==> src/rtl/protected_operand_issuer.sv <==
// Initiator for the protected 3-op adder: encodes requests onto a parity/one-hot bus,
// samples the adder's two-rail error code, retries failed attempts and returns a response.
module protected_operand_issuer #(
  parameter int WIDTH     = 3,
  parameter int SETTLE    = 2,
  parameter int MAX_RETRY = 2
) (
  input  logic             clk,
  input  logic             rst_n,
  input  logic             req_valid,
  output logic             req_ready,
  input  logic [1:0]       req_op,
  input  logic [WIDTH-1:0] req_a,
  input  logic [WIDTH-1:0] req_b,
  input  logic [1:0]       inj_fault,
  output logic             resp_valid,
  input  logic             resp_ready,
  output logic [WIDTH-1:0] resp_sum,
  output logic             resp_cout,
  output logic             resp_err,
  output logic [1:0]       resp_retries,
  output logic [7:0]       err_cnt,
  output logic [WIDTH-1:0] a_o,
  output logic [WIDTH-1:0] b_o,
  output logic             par_o,
  output logic [2:0]       c_o,
  input  logic [WIDTH-1:0] x_i,
  input  logic             xc_i,
  input  logic [1:0]       xe_i
);
  localparam int SW = (SETTLE > 1) ? $clog2(SETTLE) : 1;

  typedef enum logic [1:0] {IDLE = 2'd0, DRIVE = 2'd1, GAP = 2'd2, RESP = 2'd3} state_t;

  state_t           state_q, state_d;
  logic [SW-1:0]    settle_q, settle_d;
  logic [1:0]       retry_q, retry_d;
  logic [WIDTH-1:0] a_lat_q, a_lat_d, b_lat_q, b_lat_d;
  logic [1:0]       op_lat_q, op_lat_d;
  logic             req_ready_q, req_ready_d, resp_valid_q, resp_valid_d;
  logic [WIDTH-1:0] resp_sum_q, resp_sum_d;
  logic             resp_cout_q, resp_cout_d, resp_err_q, resp_err_d;
  logic [1:0]       resp_retries_q, resp_retries_d;
  logic [7:0]       err_cnt_q, err_cnt_d;
  logic [WIDTH-1:0] a_o_q, a_o_d, b_o_q, b_o_d;
  logic             par_o_q, par_o_d;
  logic [2:0]       c_o_q, c_o_d;

  logic accept, sample, xe_ok, retry_left;

  assign accept     = req_valid && req_ready_q;
  assign sample     = (state_q == DRIVE) && (settle_q == SW'(SETTLE - 1));
  assign xe_ok      = (xe_i == 2'b10);
  assign retry_left = (retry_q < 2'(MAX_RETRY));

  // Returns {c, par}; fault injection corrupts parity and/or the one-hot control.
  function automatic logic [3:0] encode(input logic [WIDTH-1:0] a, input logic [WIDTH-1:0] b,
                                        input logic [1:0] op, input logic [1:0] inj);
    logic [2:0] c;
    logic       par;
    c   = (op == 2'b00) ? 3'b001 : (op == 2'b01) ? 3'b010 : 3'b100;
    par = ~^{a, b};
    if (inj[1]) c = 3'b011;
    if (inj[0]) par = ~par;
    return {c, par};
  endfunction

  always_ff @(posedge clk or negedge rst_n) begin
    if (!rst_n) begin
      state_q        <= IDLE;
      settle_q       <= '0;
      retry_q        <= '0;
      a_lat_q        <= '0;
      b_lat_q        <= '0;
      op_lat_q       <= '0;
      req_ready_q    <= 1'b1;
      resp_valid_q   <= 1'b0;
      resp_sum_q     <= '0;
      resp_cout_q    <= 1'b0;
      resp_err_q     <= 1'b0;
      resp_retries_q <= '0;
      err_cnt_q      <= '0;
      a_o_q          <= '0;
      b_o_q          <= '0;
      par_o_q        <= 1'b1;
      c_o_q          <= '0;
    end else begin
      state_q        <= state_d;
      settle_q       <= settle_d;
      retry_q        <= retry_d;
      a_lat_q        <= a_lat_d;
      b_lat_q        <= b_lat_d;
      op_lat_q       <= op_lat_d;
      req_ready_q    <= req_ready_d;
      resp_valid_q   <= resp_valid_d;
      resp_sum_q     <= resp_sum_d;
      resp_cout_q    <= resp_cout_d;
      resp_err_q     <= resp_err_d;
      resp_retries_q <= resp_retries_d;
      err_cnt_q      <= err_cnt_d;
      a_o_q          <= a_o_d;
      b_o_q          <= b_o_d;
      par_o_q        <= par_o_d;
      c_o_q          <= c_o_d;
    end
  end

  always_comb begin
    state_d = state_q;
    unique case (state_q)
      IDLE:  if (accept) state_d = (req_op == 2'b11) ? RESP : DRIVE;
      DRIVE: if (sample) state_d = (xe_ok || !retry_left) ? RESP : GAP;
      GAP:   state_d = DRIVE;
      RESP:  if (resp_ready) state_d = IDLE;
    endcase
  end

  always_comb begin
    settle_d       = settle_q;
    retry_d        = retry_q;
    a_lat_d        = a_lat_q;
    b_lat_d        = b_lat_q;
    op_lat_d       = op_lat_q;
    resp_sum_d     = resp_sum_q;
    resp_cout_d    = resp_cout_q;
    resp_err_d     = resp_err_q;
    resp_retries_d = resp_retries_q;
    err_cnt_d      = err_cnt_q;
    a_o_d          = '0;
    b_o_d          = '0;
    {c_o_d, par_o_d} = 4'b0001;
    req_ready_d    = (state_d == IDLE);
    resp_valid_d   = (state_d == RESP);

    if (state_q == IDLE && accept) begin
      a_lat_d  = req_a;
      b_lat_d  = req_b;
      op_lat_d = req_op;
      retry_d  = '0;
      settle_d = '0;
      if (req_op == 2'b11) begin
        resp_sum_d     = '0;
        resp_cout_d    = 1'b0;
        resp_err_d     = 1'b1;
        resp_retries_d = '0;
      end else begin
        a_o_d = req_a;
        b_o_d = req_b;
        {c_o_d, par_o_d} = encode(req_a, req_b, req_op, inj_fault);
      end
    end

    if (state_q == GAP) begin
      settle_d = '0;
      a_o_d    = a_lat_q;
      b_o_d    = b_lat_q;
      {c_o_d, par_o_d} = encode(a_lat_q, b_lat_q, op_lat_q, 2'b00);
    end

    if (state_q == DRIVE) begin
      if (!sample) begin
        settle_d = settle_q + SW'(1);
        a_o_d    = a_o_q;
        b_o_d    = b_o_q;
        c_o_d    = c_o_q;
        par_o_d  = par_o_q;
      end else begin
        resp_sum_d     = x_i;
        resp_cout_d    = xc_i;
        resp_err_d     = 1'b0;
        resp_retries_d = retry_q;
        if (!xe_ok) begin
          if (err_cnt_q != 8'hFF) err_cnt_d = err_cnt_q + 8'd1;
          if (retry_left) retry_d = retry_q + 2'd1;
          else resp_err_d = 1'b1;
        end
      end
    end
  end

  assign req_ready    = req_ready_q;
  assign resp_valid   = resp_valid_q;
  assign resp_sum     = resp_sum_q;
  assign resp_cout    = resp_cout_q;
  assign resp_err     = resp_err_q;
  assign resp_retries = resp_retries_q;
  assign err_cnt      = err_cnt_q;
  assign a_o          = a_o_q;
  assign b_o          = b_o_q;
  assign par_o        = par_o_q;
  assign c_o          = c_o_q;
endmodule
==> config.mk <==
export PLATFORM = asap7
export DESIGN_NAME = protected_operand_issuer
export DESIGN_NICKNAME = d
export VERILOG_FILES = /design/src/rtl/protected_operand_issuer.sv
export SDC_FILE = /design/constraint.sdc
export NUM_CORES = 1
export LEC_CHECK = 0
export ABC_AREA = 1
export BUFFER_PORTS_ARGS = -buffer_cell BUFx2_ASAP7_75t_R
export CAP_MARGIN = 20
export CORE_ASPECT_RATIO = 1.75
export CORE_MARGIN = 1
export CORE_UTILIZATION = 40
export CORNER = WC
export DETAILED_ROUTE_END_ITERATION = 8
export GPL_TIMING_DRIVEN = 0
export PLACE_DENSITY = 0.76
export SYNTH_ARGS = -nofsm -noshare
export SYNTH_HDL_FRONTEND = slang
export SYNTH_SLANG_ARGS = --single-unit
==> constraint.sdc <==
# times in ps, capacitances in fF
create_clock -name clk -period 411 [get_ports clk]
set_clock_uncertainty 10 [all_clocks]
set_input_delay 20.55 -clock clk [delete_from_list [all_inputs] [get_ports clk]]
set_output_delay 20.55 -clock clk [all_outputs]
set_load 1 [all_outputs]
After elaboration in Yosys (flattened, before gate mapping)
Cells that the tools add are included.

Register bits after elaboration: 40. Word-level logic and storage cells: 104.

$add $sub $neg: 3. Order comparisons: 1. Equal/unequal tests: 10. Mux-type cells: 59. Bitwise operators: 2. Reductions and logical operators: 12.

Operator list (number): 3-bit two-way mux (24); 2-bit two-way mux (13); 1-bit two-way mux (21); 6-bit XNOR reduction (2); 2-bit equality test, second input constant (5); 8-bit by 1-bit adder with 8-bit output, second input constant (1); 2-bit zero test (4); 8-bit != test, second input constant (1); 2-bit case mux with 4 select lines (1); 2-bit by 1-bit equality test with 1-bit output, second input constant (3); 4-bit AND reduction (1); 1-bit logical AND (3); 2-bit by 1-bit adder with 2-bit output, second input constant (1); 2-bit less-than comparator, second input constant (1); 2-bit != test, second input constant (1); 1-bit NOT (2); 1-bit adder, second input constant (1); 1-bit zero test (1); 1-bit logical OR (1).

Logic depth before layout (Yosys ltp)
Gate-level depths: netlist of the first run.

Word-level depth: 9. Gate-level depth with buffers: 7. Depth with buffers taken out: 7.

Worst setup path before layout of the first run
OpenSTA, ideal clock, no wires.

Kind: register to register. From: reg state_q[0]. To: reg err_cnt_q[3], in the netlist err_cnt[3]. Arrival time: 381.1 ps. Required time: 367.7 ps. Setup slack: -13.4 ps. Stages on the path, launching flop included: 8. Path buffers: 0. Period minus slack after synthesis: 424.4 ps. Cells stage by stage: DFFASRHQNx1 -> INVx4 -> AND3x4 -> OAI21x1 -> AOI21x1 -> INVx4 -> OAI21x1 -> AND2x4.

Cells in the longest elaborated chain, start to end: 3.

RTL lines: from (decl) (line 35) `state_t state_q, state_d;`; from (signal assigned) (line 88) `state_q <= state_d;`; 2-bit by 1-bit equality test with 1-bit output * (line 52, 160); 1-bit logical AND (line 52) `assign sample = (state_q == DRIVE) && (settle_q == SW'(SETTLE - 1));`; 4-bit AND reduction (no source line) *; to (signal assigned) (line 100) `err_cnt_q <= err_cnt_d;`; to (decl) (line 44) `logic [7:0] err_cnt_q, err_cnt_d;`.

Mark *: on every way between the ends. The rest lies on a longest branch, timed or not. A chain may end at the register's enable or synchronous reset.

Worst setup path after layout of the first run
From: reg state_q[1]. To: reg resp_valid_q, in the netlist resp_valid.

Cells in the longest elaborated chain, start to end: 5.

RTL lines: 2-bit by 1-bit equality test with 1-bit output (line 52, 110); 1-bit logical AND (line 52); 2-bit two-way mux (line 112) `DRIVE: if (sample) state_d = (xe_ok || !retry_left) ? RESP : GAP;`; 2-bit case mux with 4 select lines * (line 110) `unique case (state_q)`; via state_d[0] (line 35); 2-bit equality test * (line 133) `resp_valid_d = (state_d == RESP);`; via resp_valid_d (line 40) `logic req_ready_q, req_ready_d, resp_valid_q, resp_valid_d;`; to (signal assigned) (line 95) `resp_valid_q <= resp_valid_d;`; to (decl) (line 40).

The timed path passes the listed nets; every way through them passes the cells marked *.

==> results of run 1 <==
[cells by family after synthesis]
| family | count (synthesis) | share of synthesized area (%) |
|---|---|---|
| xor gates and xnor gates | 12 | 6.31 |
| DFF | 40 | 49.7 |
| and+or+nand+nor | 57 | 18.7 |
| other | 1 | 0.143 |
| buffers and inverters | 54 | 8.46 |
| AOI/OAI and AO/OA | 44 | 16.7 |
[placed cells by master, fill, tap and decap left out, types with 5 or more instances in the layout]
cell         instances
TIEHIx1             40
BUFx2               89
DFFASRHQNx1         40
AO22x1               6
AO21x1              13
XOR2x2              11
AND2x2              18
OAI21x1              7
BUFx4                5
AO221x1              7
INVx1               47
NOR2x1              16
AOI21x1              7
AND3x1               6
NAND2x1              6
[worst register-to-register path: cells and delay by family, from the launching register on]
| kind | cells | stage delay [ps] |
|---|---|---|
| flops | 1 | 112 |
| buf+inv | 2 | 88 |
| simple gates | 4 | 160 |
[metrics by stage]
stage	utilization [%]	hold WS, ps	setup slack, ps	cell area (um2)	TNS [ps]
floorplan	-	-32.3	-11.5	32.2	-22.8
global placement	51.3	47.9	-33.8	38.0	-79.3
detailed placement	51.3	48.3	-40.7	38.0	-127
CTS	56.5	2.86	0.473	41.9	0
global route	57.1	4.69	-0.869	42.3	-1.03
finish	57.1	2.16	11.4	42.3	0
[registers in the layout, indices dropped and copies added (netlist names)]
signal / flops
resp_retries: 2
op_lat_q: 2
retry_q: 2
par_o: 1
c_o: 3
settle_q: 1
a_lat_q: 3
resp_valid: 1
resp_cout: 1
resp_sum: 3
b_o: 3
b_lat_q: 3
a_o: 3
resp_err: 1
req_ready: 1
state_q: 2
err_cnt: 8
[per-layer routing]
metal / track usage [%] / up-vias / part of all wire [%]
M2: 11.0 / 1202 / 31
M6: 0 / 0 / 0
M7: 0 / - / 0
M5: 3.60 / 0 / 6.6
M1: - / 880 / -
M3: 16.0 / 91 / 58
M4: 1.53 / 40 / 4.7
[area by class of cell]
type                       count  area (um2)  area share, %
sequential                    40        15.2           35.9
multi-input combinational    113        12.7           30.1
timing repair buffer          90        6.72           15.9
tap                           84        2.45           5.79
inverter                      50        2.29           5.41
tie                           40        1.75           4.14
clock buffer                   6       0.714           1.69
buffer                         4       0.321          0.759
clock inverter                 2       0.160          0.379
[power groups by stage]
stage | logic (W) | registers, W | clock network, W
after floorplan | 0.000172 | 0.000159 | 0
after global placement | 0.000215 | 0.000160 | 0
after detailed placement | 0.000218 | 0.000161 | 0
after CTS | 0.000234 | 0.000158 | 0.0000584
after global routing | 0.000255 | 0.000159 | 0.0000612
final | 0.000242 | 0.000157 | 0.0000567
[repair_timing]
action	CTS	global route
pin swaps	0	1
hold buffers	34	0
endpoints found under the setup margin	9	7
resized for setup	0	2
setup buffers	6	4
endpoints found under the hold margin	60	0
[path summary, 6_finish.rpt]
kind | startpoint | end | slack, ps | cells after the start
max | state_q[1] | resp_valid | 11 | 6
min | rst_n | err_cnt[4] | 2 | 2
max in group asynchronous | rst_n | req_ready | 271 | 2
max reg2reg | state_q[1] | resp_valid | 11 | 6
min in group clk | xc_i | resp_cout | 9 | 4
min reg2reg | err_cnt[7] | err_cnt[7] | 70 | 1
[cells in the mapped netlist (all sizes together), types with 2 or more instances]
library cell | count | area (um2)
AND2 | 20 | 1.87
AND3 | 7 | 0.729
AO21 | 13 | 1.14
AO22 | 6 | 0.787
AO221 | 7 | 1.02
AOI21 | 7 | 0.816
BUF | 4 | 0.292
DFFASRHQN | 40 | 15.2
INV | 50 | 2.29
NAND2 | 6 | 0.525
NAND3 | 2 | 0.583
NOR2 | 17 | 1.55
OAI21 | 7 | 0.816
OR3 | 3 | 0.262
XOR2 | 11 | 1.76
==> results.sh, run 1 <==
export IMPL_initial_utilization_pct=41.2
export IMPL_grt_total_usage_pct=6.64
export IMPL_maxSlewHeadroom_pct=16.8
export IMPL_worst_setup_path_start_kind="flip-flop"
export IMPL_critPathBufInv=2
export IMPL_clock_sinks=40
export IMPL_grt_max_degree=41
export IMPL_clk_pin_slew_ps=36
export IMPL_layout_drive_gt1_share_pct=41.4
export IMPL_cpPeakStageDelay_ps=112
export IMPL_die_y_um=13.6
export IMPL_synth_cell_type_count=28
export IMPL_cp_required_ps=454
export IMPL_wire_per_inst_um=1.38
export IMPL_min_period_ps=400
export IMPL_area_growth_pct=38.6
export IMPL_vdd_ir_drop_max_mv=2.87
export IMPL_final_nets=364
export IMPL_hold_viol=0
export IMPL_htreeDepth=2
export IMPL_gp_congestion=0.502
export IMPL_p_leak_nw=399
export IMPL_first_pass_iters=4
export IMPL_ys_ff_latch=40
export IMPL_critPathCaptureType="flip-flop"
export IMPL_io_pins=47
export IMPL_crit_chain="BUFx3 > NOR2x1 > INVx1 > AND4x1 > NAND2x1 > AND2x2"
export IMPL_rows=42
export IMPL_grt_overflow_total=0
export IMPL_setup_violations=0
export IMPL_clockPowerShare_pct=12.4
export IMPL_antenna_left=0
export IMPL_power_switching_w=0.000168
export IMPL_numCtsBuffers=5
export IMPL_cts_tree="built"
export IMPL_via_per_inst=5.16
export IMPL_cp_top_family="simple AND/OR/NAND/NOR gates"
export IMPL_timing_fmax_ghz=2.50
export IMPL_seq_power_share_pct=34.5
export IMPL_drv_slew=0
export IMPL_crit_type="flip-flop to flip-flop"
export IMPL_p_total_w=0.000455
export IMPL_drt_first_iter_violations=31
export IMPL_die_w_um=8.60
export IMPL_route_vias_total=2213
export IMPL_finalCritPeriodShare_pct=97.2
export IMPL_status="complete, no violations"
export IMPL_p_comb_share_pct=53.1
export IMPL_powerDensity_mw_per_mm2=10800
export IMPL_p_sw_share_pct=37.0
export IMPL_io_buffers=46
export IMPL_synth_yosys_seq_area_share_pct=49.7
export IMPL_p_int_w=0.000287
export IMPL_cts_path_max_buffers=2
export IMPL_die_area_um2=117
export IMPL_m3RoutedLength_um=343
export IMPL_insertion_delay_ps=82
export IMPL_path_max_fanout=10
export IMPL_root_buffer="BUFx4"
export IMPL_fillers=403
export IMPL_arrival_ps=443
export IMPL_fin_cells=429
export IMPL_wl_m2_um=182
export IMPL_syn_inst=208
export IMPL_synth_area_um2=30.5
export IMPL_grt_pass1_wl_um=983
export IMPL_syn_area_per_cell_um2=0.147
export IMPL_maxCapViolCount=0
export IMPL_drcViolationCount=0
export IMPL_place_inst=377
export IMPL_dp_hpwl_um=433
export IMPL_diodes=0
export IMPL_synth_ff_type="DFFASRHQNx1"
export IMPL_async_flop_share_pct=100
export IMPL_grt_pass1_vias=2277
export IMPL_wl_um=594
export IMPL_cp_slowest_cell="DFFASRHQNx1"
export IMPL_tightest_slew_ps=266
export IMPL_yosysWarnings=1
export IMPL_core_area_um2=74.1
export IMPL_hold_path_class="input port to asynchronous set/reset pin"
export IMPL_wl_m4_um=28
Note: power is estimated with default switching activity, not from simulation.
==> run 2, diff against run 1 <==
--- a/config.mk
+++ b/config.mk
@@ -10,11 +10,11 @@
 export CAP_MARGIN = 20
 export CORE_ASPECT_RATIO = 1.75
 export CORE_MARGIN = 1
-export CORE_UTILIZATION = 40
+export CORE_UTILIZATION = 50
 export CORNER = WC
 export DETAILED_ROUTE_END_ITERATION = 8
 export GPL_TIMING_DRIVEN = 0
-export PLACE_DENSITY = 0.76
+export PLACE_DENSITY = 0.88
 export SYNTH_ARGS = -nofsm -noshare
 export SYNTH_HDL_FRONTEND = slang
 export SYNTH_SLANG_ARGS = --single-unit
==> run 2 against run 1 <==
- clock power shrank 17%
- final area shrank 2.1%
- critical path depth is the same
- global-route usage grew 1.5 points
- die area shrank 16%
- fmax grew 0.21%
- worst hold slack lost 1.6 ps
- clock-buffer cell count grew 1
- non-clock buffer count shrank 5
- sequential power is essentially flat
- sequential cell count is the same
- sequential share of layout area grew 0.77 points
- largest power group unchanged
==> results.sh, run 2 (synthesis results as in run 1) <==
export IMPL_reg2reg_to="req_ready"
export IMPL_layout_drive_gt1_share_pct=40.4
export IMPL_layout_commonest_cell="BUFx2"
export IMPL_root_buffer="BUFx2"
export IMPL_powerDensity_mw_per_mm2=10700
export IMPL_numCtsBuffers=5
export IMPL_wire_per_inst_um=1.41
export IMPL_status="complete, no violations"
export IMPL_worst_setup_path_start_kind="flip-flop"
export IMPL_io_pins=47
export IMPL_path_max_fanout=8
export IMPL_vdd_ir_drop_max_mv=7.39
export IMPL_hold_viol=0
export IMPL_insertion_delay_ps=79
export IMPL_clock_sinks=40
export IMPL_final_nets=359
export IMPL_drcViolationCount=0
export IMPL_maxCapViolCount=0
export IMPL_die_y_um=12.3
export IMPL_wl_um=584
export IMPL_die_area_um2=97.5
export IMPL_r2r_start="state_q[0]"
export IMPL_arrival_ps=449
export IMPL_place_area_um2=37.7
export IMPL_grt_total_usage_pct=8.16
export IMPL_p_total_w=0.000441
export IMPL_route_vias_total=2260
export IMPL_via_per_inst=5.47
export IMPL_cts_path_max_buffers=2
export IMPL_maxSlewHeadroom_pct=15.8
export IMPL_critPathCaptureType="flip-flop"
export IMPL_grt_max_degree=41
export IMPL_final_cell_mix="91 x BUFx2, 47 x INVx1, 40 x DFFASRHQNx1, 40 x TIEHIx1, 18 x AND2x2"
export IMPL_tightest_slew_ps=270
export IMPL_finalCritPeriodShare_pct=97.0
export IMPL_rsz0062_at_grt="false"
export IMPL_power_switching_w=0.000166
export IMPL_htreeDepth=2
export IMPL_grt_pass1_vias=2255
export IMPL_dp_hpwl_um=419
export IMPL_io_buffers=46
export IMPL_drv_slew=0
export IMPL_p_sw_share_pct=37.5
export IMPL_timing_fmax_ghz=2.51
export IMPL_rrSetupSlack_ps=12
export IMPL_postLayoutCellArea_um2=41.4
export IMPL_cp_required_ps=461
export IMPL_p_leak_nw=389
export IMPL_setup_violations=0
export IMPL_p_comb_share_pct=53.8
export IMPL_p_int_w=0.000275
export IMPL_hold_path_class="input port to asynchronous set/reset pin"
export IMPL_initial_utilization_pct=52.4
export IMPL_diodes=0
export IMPL_gp_congestion=0.523
export IMPL_clk_pin_slew_ps=54
export IMPL_drt_first_iter_violations=46
export IMPL_core_area_um2=58.3
export IMPL_clockPowerShare_pct=10.7
export IMPL_r2r_cells=6
export IMPL_die_w_um=7.90
export IMPL_largest_register_ffs=8
export IMPL_crit_type="flip-flop to flip-flop"
export IMPL_min_period_ps=399
export IMPL_cts_tree="built"
export IMPL_rows=37
export IMPL_fillers=301
export IMPL_seq_power_share_pct=35.5
export IMPL_first_pass_iters=4
export IMPL_grt_pass1_wl_um=996
export IMPL_area_growth_pct=35.7
export IMPL_grt_overflow_total=0
export IMPL_antenna_left=0
[run 2: cell count changes in the layout (fill, tap and decap cells not counted), sizes merged]
cell | previous run | this run
INV | 52 | 50
BUF | 100 | 96
[run 2: worst max-delay path by stage]
| stage | from | to | slack, ps | cells after the start |
|---|---|---|---|---|
| after floorplan | state_q[0] | err_cnt[3] | -12 | 7 |
| after global placement | state_q[0] | err_cnt[6] | -32 | 7 |
| after detailed placement | state_q[0] | err_cnt[3] | -38 | 7 |
| after CTS | state_q[0] | req_ready | 4 | 6 |
| after global routing | state_q[0] | par_o | 0.5 | 6 |
| final | state_q[0] | req_ready | 12 | 6 |
[run 2: cell type report]
class | count | area, um2 | share of cell area (%)
sequential | 40 | 15.2 | 36.6
multi-input combinational | 113 | 12.7 | 30.7
timing repair buffer | 85 | 6.36 | 15.4
inverter | 50 | 2.30 | 5.57
tap | 74 | 2.16 | 5.21
tie | 40 | 1.75 | 4.23
clock buffer | 7 | 0.642 | 1.55
buffer | 4 | 0.306 | 0.740
[run 2: critical path: stages (launching register included)]
cell	delay, ps
DFFASRHQNx1	128
AND2x2	54
NAND3x2	40
INVx3	33
AOI21x1	50
OAI21x1	40
NOR2x1	22
[run 2: metrics by stage]
| step | setup slack [ps] | cells | hold WS [ps] | util [%] | setup TNS (ps) |
|---|---|---|---|---|---|
| finish | 12.2 | 413 | 0.560 | 71.0 | 0 |
| global route | 0.541 | 413 | 2.56 | 71.0 | 0 |
| CTS | 4.22 | 411 | 0.121 | 70.7 | 0 |
| detailed placement | -38.4 | 367 | 48.8 | 64.7 | -115 |
| global placement | -32.3 | 367 | 48.1 | 64.7 | -78.1 |
| floorplan | -11.5 | 247 | -32.3 | - | -22.8 |
[run 2: routing by layer]
metal	global-route usage, %	up-vias	wire (um)
M1	-	869	-
M2	15.1	1218	175
M6	0	0	0
M5	3.09	0	30
M7	0	-	0
M4	2.87	40	48
M3	18.5	133	329
[run 2: timing repair]
action,CTS,global route
hold endpoints to repair,64,0
hold buffers,31,0
pin swaps,0,1
setup buffers,6,2
gates resized for setup,0,2
endpoints found under the setup margin,8,15
[run 2: power groups by stage]
stage / Sequential (W) / Combinational (W) / Clock (W)
final: 0.000157 / 0.000237 / 0.0000473
after global placement: 0.000160 / 0.000214 / 0
after global routing: 0.000159 / 0.000250 / 0.0000499
after floorplan: 0.000159 / 0.000172 / 0
after detailed placement: 0.000162 / 0.000218 / 0
after CTS: 0.000158 / 0.000235 / 0.0000477
==> run 3, diff against run 2 <==
--- a/config.mk
+++ b/config.mk
@@ -6,6 +6,7 @@
 export NUM_CORES = 1
 export LEC_CHECK = 0
 export ABC_AREA = 1
+export ABC_CLOCK_PERIOD_IN_PS = 320
 export BUFFER_PORTS_ARGS = -buffer_cell BUFx2_ASAP7_75t_R
 export CAP_MARGIN = 20
 export CORE_ASPECT_RATIO = 1.75
==> constraint.sdc (replaced) <==
# times in ps, capacitances in fF
create_clock -name clk -period 320 [get_ports clk]
set_clock_uncertainty 10 [all_clocks]
set_input_delay 16 -clock clk [delete_from_list [all_inputs] [get_ports clk]]
set_output_delay 16 -clock clk [all_outputs]
set_load 1 [all_outputs]
==> run 3 against run 2 <==
- the run now ends with setup timing unresolved
- worst setup slack worse by 82 ps
- final cell count up 8.7%
- core utilization up 9.0 points
- fmax up 2.3%
- final area up 13%
- combinational power up 71%
- first-iteration DRC count down 17%
- critical path depth up 2
- routed wire length up 21%
- non-clock buffer count up 35
- die area unchanged
==> results.sh, run 3 (synthesis results as in run 1) <==
export IMPL_status="finished, violations left"
export IMPL_violations="setup timing"
export IMPL_rows=37
export IMPL_place_inst=367
export IMPL_io_pins=47
export IMPL_via_per_inst=5.51
export IMPL_worst_setup_path_start_kind="flip-flop"
export IMPL_diodes=0
export IMPL_route_vias_total=2472
export IMPL_critPathBufInv=3
export IMPL_io_buffers=46
export IMPL_cp_top_family="compound AO/OA/AOI/OAI gates"
export IMPL_cpPeakStageDelay_ps=104
export IMPL_maxCapViolCount=0
export IMPL_root_buffer="BUFx2"
export IMPL_cts_tree="built"
export IMPL_die_y_um=12.3
export IMPL_path_max_fanout=7
export IMPL_place_ws_ps=-127
export IMPL_grt_total_usage_pct=9.41
export IMPL_powerDensity_mw_per_mm2=14300
export IMPL_final_cell_mix="102 x BUFx2, 43 x INVx1, 40 x DFFASRHQNx1, 40 x TIEHIx1, 16 x AND2x4"
export IMPL_drcViolationCount=0
export IMPL_wl_um=705
export IMPL_cts_path_max_buffers=2
export IMPL_clk_pin_slew_ps=56
export IMPL_tightest_slew_ps=200
export IMPL_area_growth_pct=52.8
export IMPL_numCtsBuffers=5
export IMPL_arrival_ps=435
export IMPL_layout_commonest_cell="BUFx2"
export IMPL_grt_max_degree=29
export IMPL_gp_congestion=0.504
export IMPL_vdd_ir_drop_max_mv=10.0
export IMPL_wire_per_inst_um=1.57
export IMPL_crit_chain="BUFx3 > INVx4 > AND3x4 > OAI21x1 > AOI21x1 > BUFx6f > AOI21x1 > AOI21x1"
export IMPL_holdWs_ps=5.94
export IMPL_initial_utilization_pct=52.4
export IMPL_p_leak_nw=515
export IMPL_largest_register_ffs=8
export IMPL_dp_hpwl_um=414
export IMPL_grt_overflow_total=0
export IMPL_layout_drive_gt1_share_pct=48.5
export IMPL_drt_first_iter_violations=38
export IMPL_maxSlewHeadroom_pct=37.4
export IMPL_fin_cells=449
export IMPL_timing_fmax_ghz=2.57
export IMPL_cp_required_ps=365
export IMPL_finalCritPeriodShare_pct=122
export IMPL_core_area_um2=58.3
export IMPL_cp_slowest_cell="DFFASRHQNx1"
export IMPL_hold_viol=0
export IMPL_first_pass_iters=4
export IMPL_final_setup_worst_slack_ps=-69.8
export IMPL_drv_slew=0
export IMPL_utilization_pct=80.0
export IMPL_grt_pass1_wl_mm=1.14
export IMPL_htreeDepth=2
export IMPL_final_nets=394
export IMPL_critPathCaptureType="flip-flop"
export IMPL_die_w_um=7.90
export IMPL_clock_sinks=40
export IMPL_setup_violations=40
export IMPL_fillers=251
export IMPL_hold_path_class="input port to flip-flop"
export IMPL_min_period_ps=390
export IMPL_grt_pass1_vias=2464
export IMPL_die_area_um2=97.5
export IMPL_crit_top_cell="AOI21x1"
export IMPL_antenna_left=0
export IMPL_rsz0062_at_grt="true"
export IMPL_crit_type="flip-flop to flip-flop"
export IMPL_insertion_delay_ps=81
[run 3: worst reg2reg max path, stage by stage, from the launching register on]
cell	delay [ps]
DFFASRHQNx1	104
BUFx3	41
INVx4	14
AND3x4	41
OAI21x1	25
AOI21x1	44
BUFx6f	46
AOI21x1	19
AOI21x1	20
[run 3: final timing paths]
path,start,to,slack [ps],cells after the start
min in group asynchronous,rst_n,err_cnt[0],21,4
setup / recovery,state_q[0],err_cnt[4],-70,8
hold / removal,req_b[0],b_lat_q[0],6,4
hold reg to reg,err_cnt[7],err_cnt[7],73,1
max in group asynchronous,rst_n,retry_q[0],136,5
setup reg to reg,state_q[0],err_cnt[4],-70,8
[run 3: metrics by stage]
| step | total power, W | instance area, um2 | setup TNS, ps |
|---|---|---|---|
| CTS | 0.000630 | 45.1 | -1561 |
| detailed placement | 0.000493 | 38.1 | -2093 |
| global placement | 0.000488 | 38.1 | -1967 |
| finish | 0.000666 | 46.6 | -1922 |
| global route | 0.000689 | 46.6 | -2151 |
| floorplan | 0.000431 | 32.6 | -1173 |
[run 3: metal layers]
layer	vias to the layer above	global-route usage (%)	wire length (um)
M2	1344	17.0	206
M3	151	22.1	406
M7	-	0	0
M4	37	2.96	60
M5	0	3.26	32
M1	940	-	-
M6	0	0	0
[run 3: timing repair]
action                                 CTS  global route
cloned                                   3             0
gates resized for setup                 34            19
hold buffers                            36             0
setup buffers                           26            11
pin swaps                               12             8
setup endpoints to repair               39            43
endpoints found under the hold margin   66             0
[run 3: final cells by class]
cell class	instances	area [um2]	share of cell area (%)
flip-flops and latches	40	15.2	32.5
multi-input cells	113	13.9	29.8
tie cells	40	1.75	3.75
repair buffers	121	10.0	21.6
inverters	50	2.38	5.10
well taps	74	2.16	4.63
clock buffers	8	0.685	1.47
plain buffers	3	0.554	1.19
[run 3: power breakdown]
group / internal, W / leakage, nW / total [W] / switching [W]
logic: 0.000221 / 414 / 0.000405 / 0.000184
registers: 0.000174 / 91.2 / 0.000199 / 0.0000248
clock network: 0.0000254 / 9.90 / 0.0000616 / 0.0000362
total: 0.000420 / 515 / 0.000666 / 0.000245
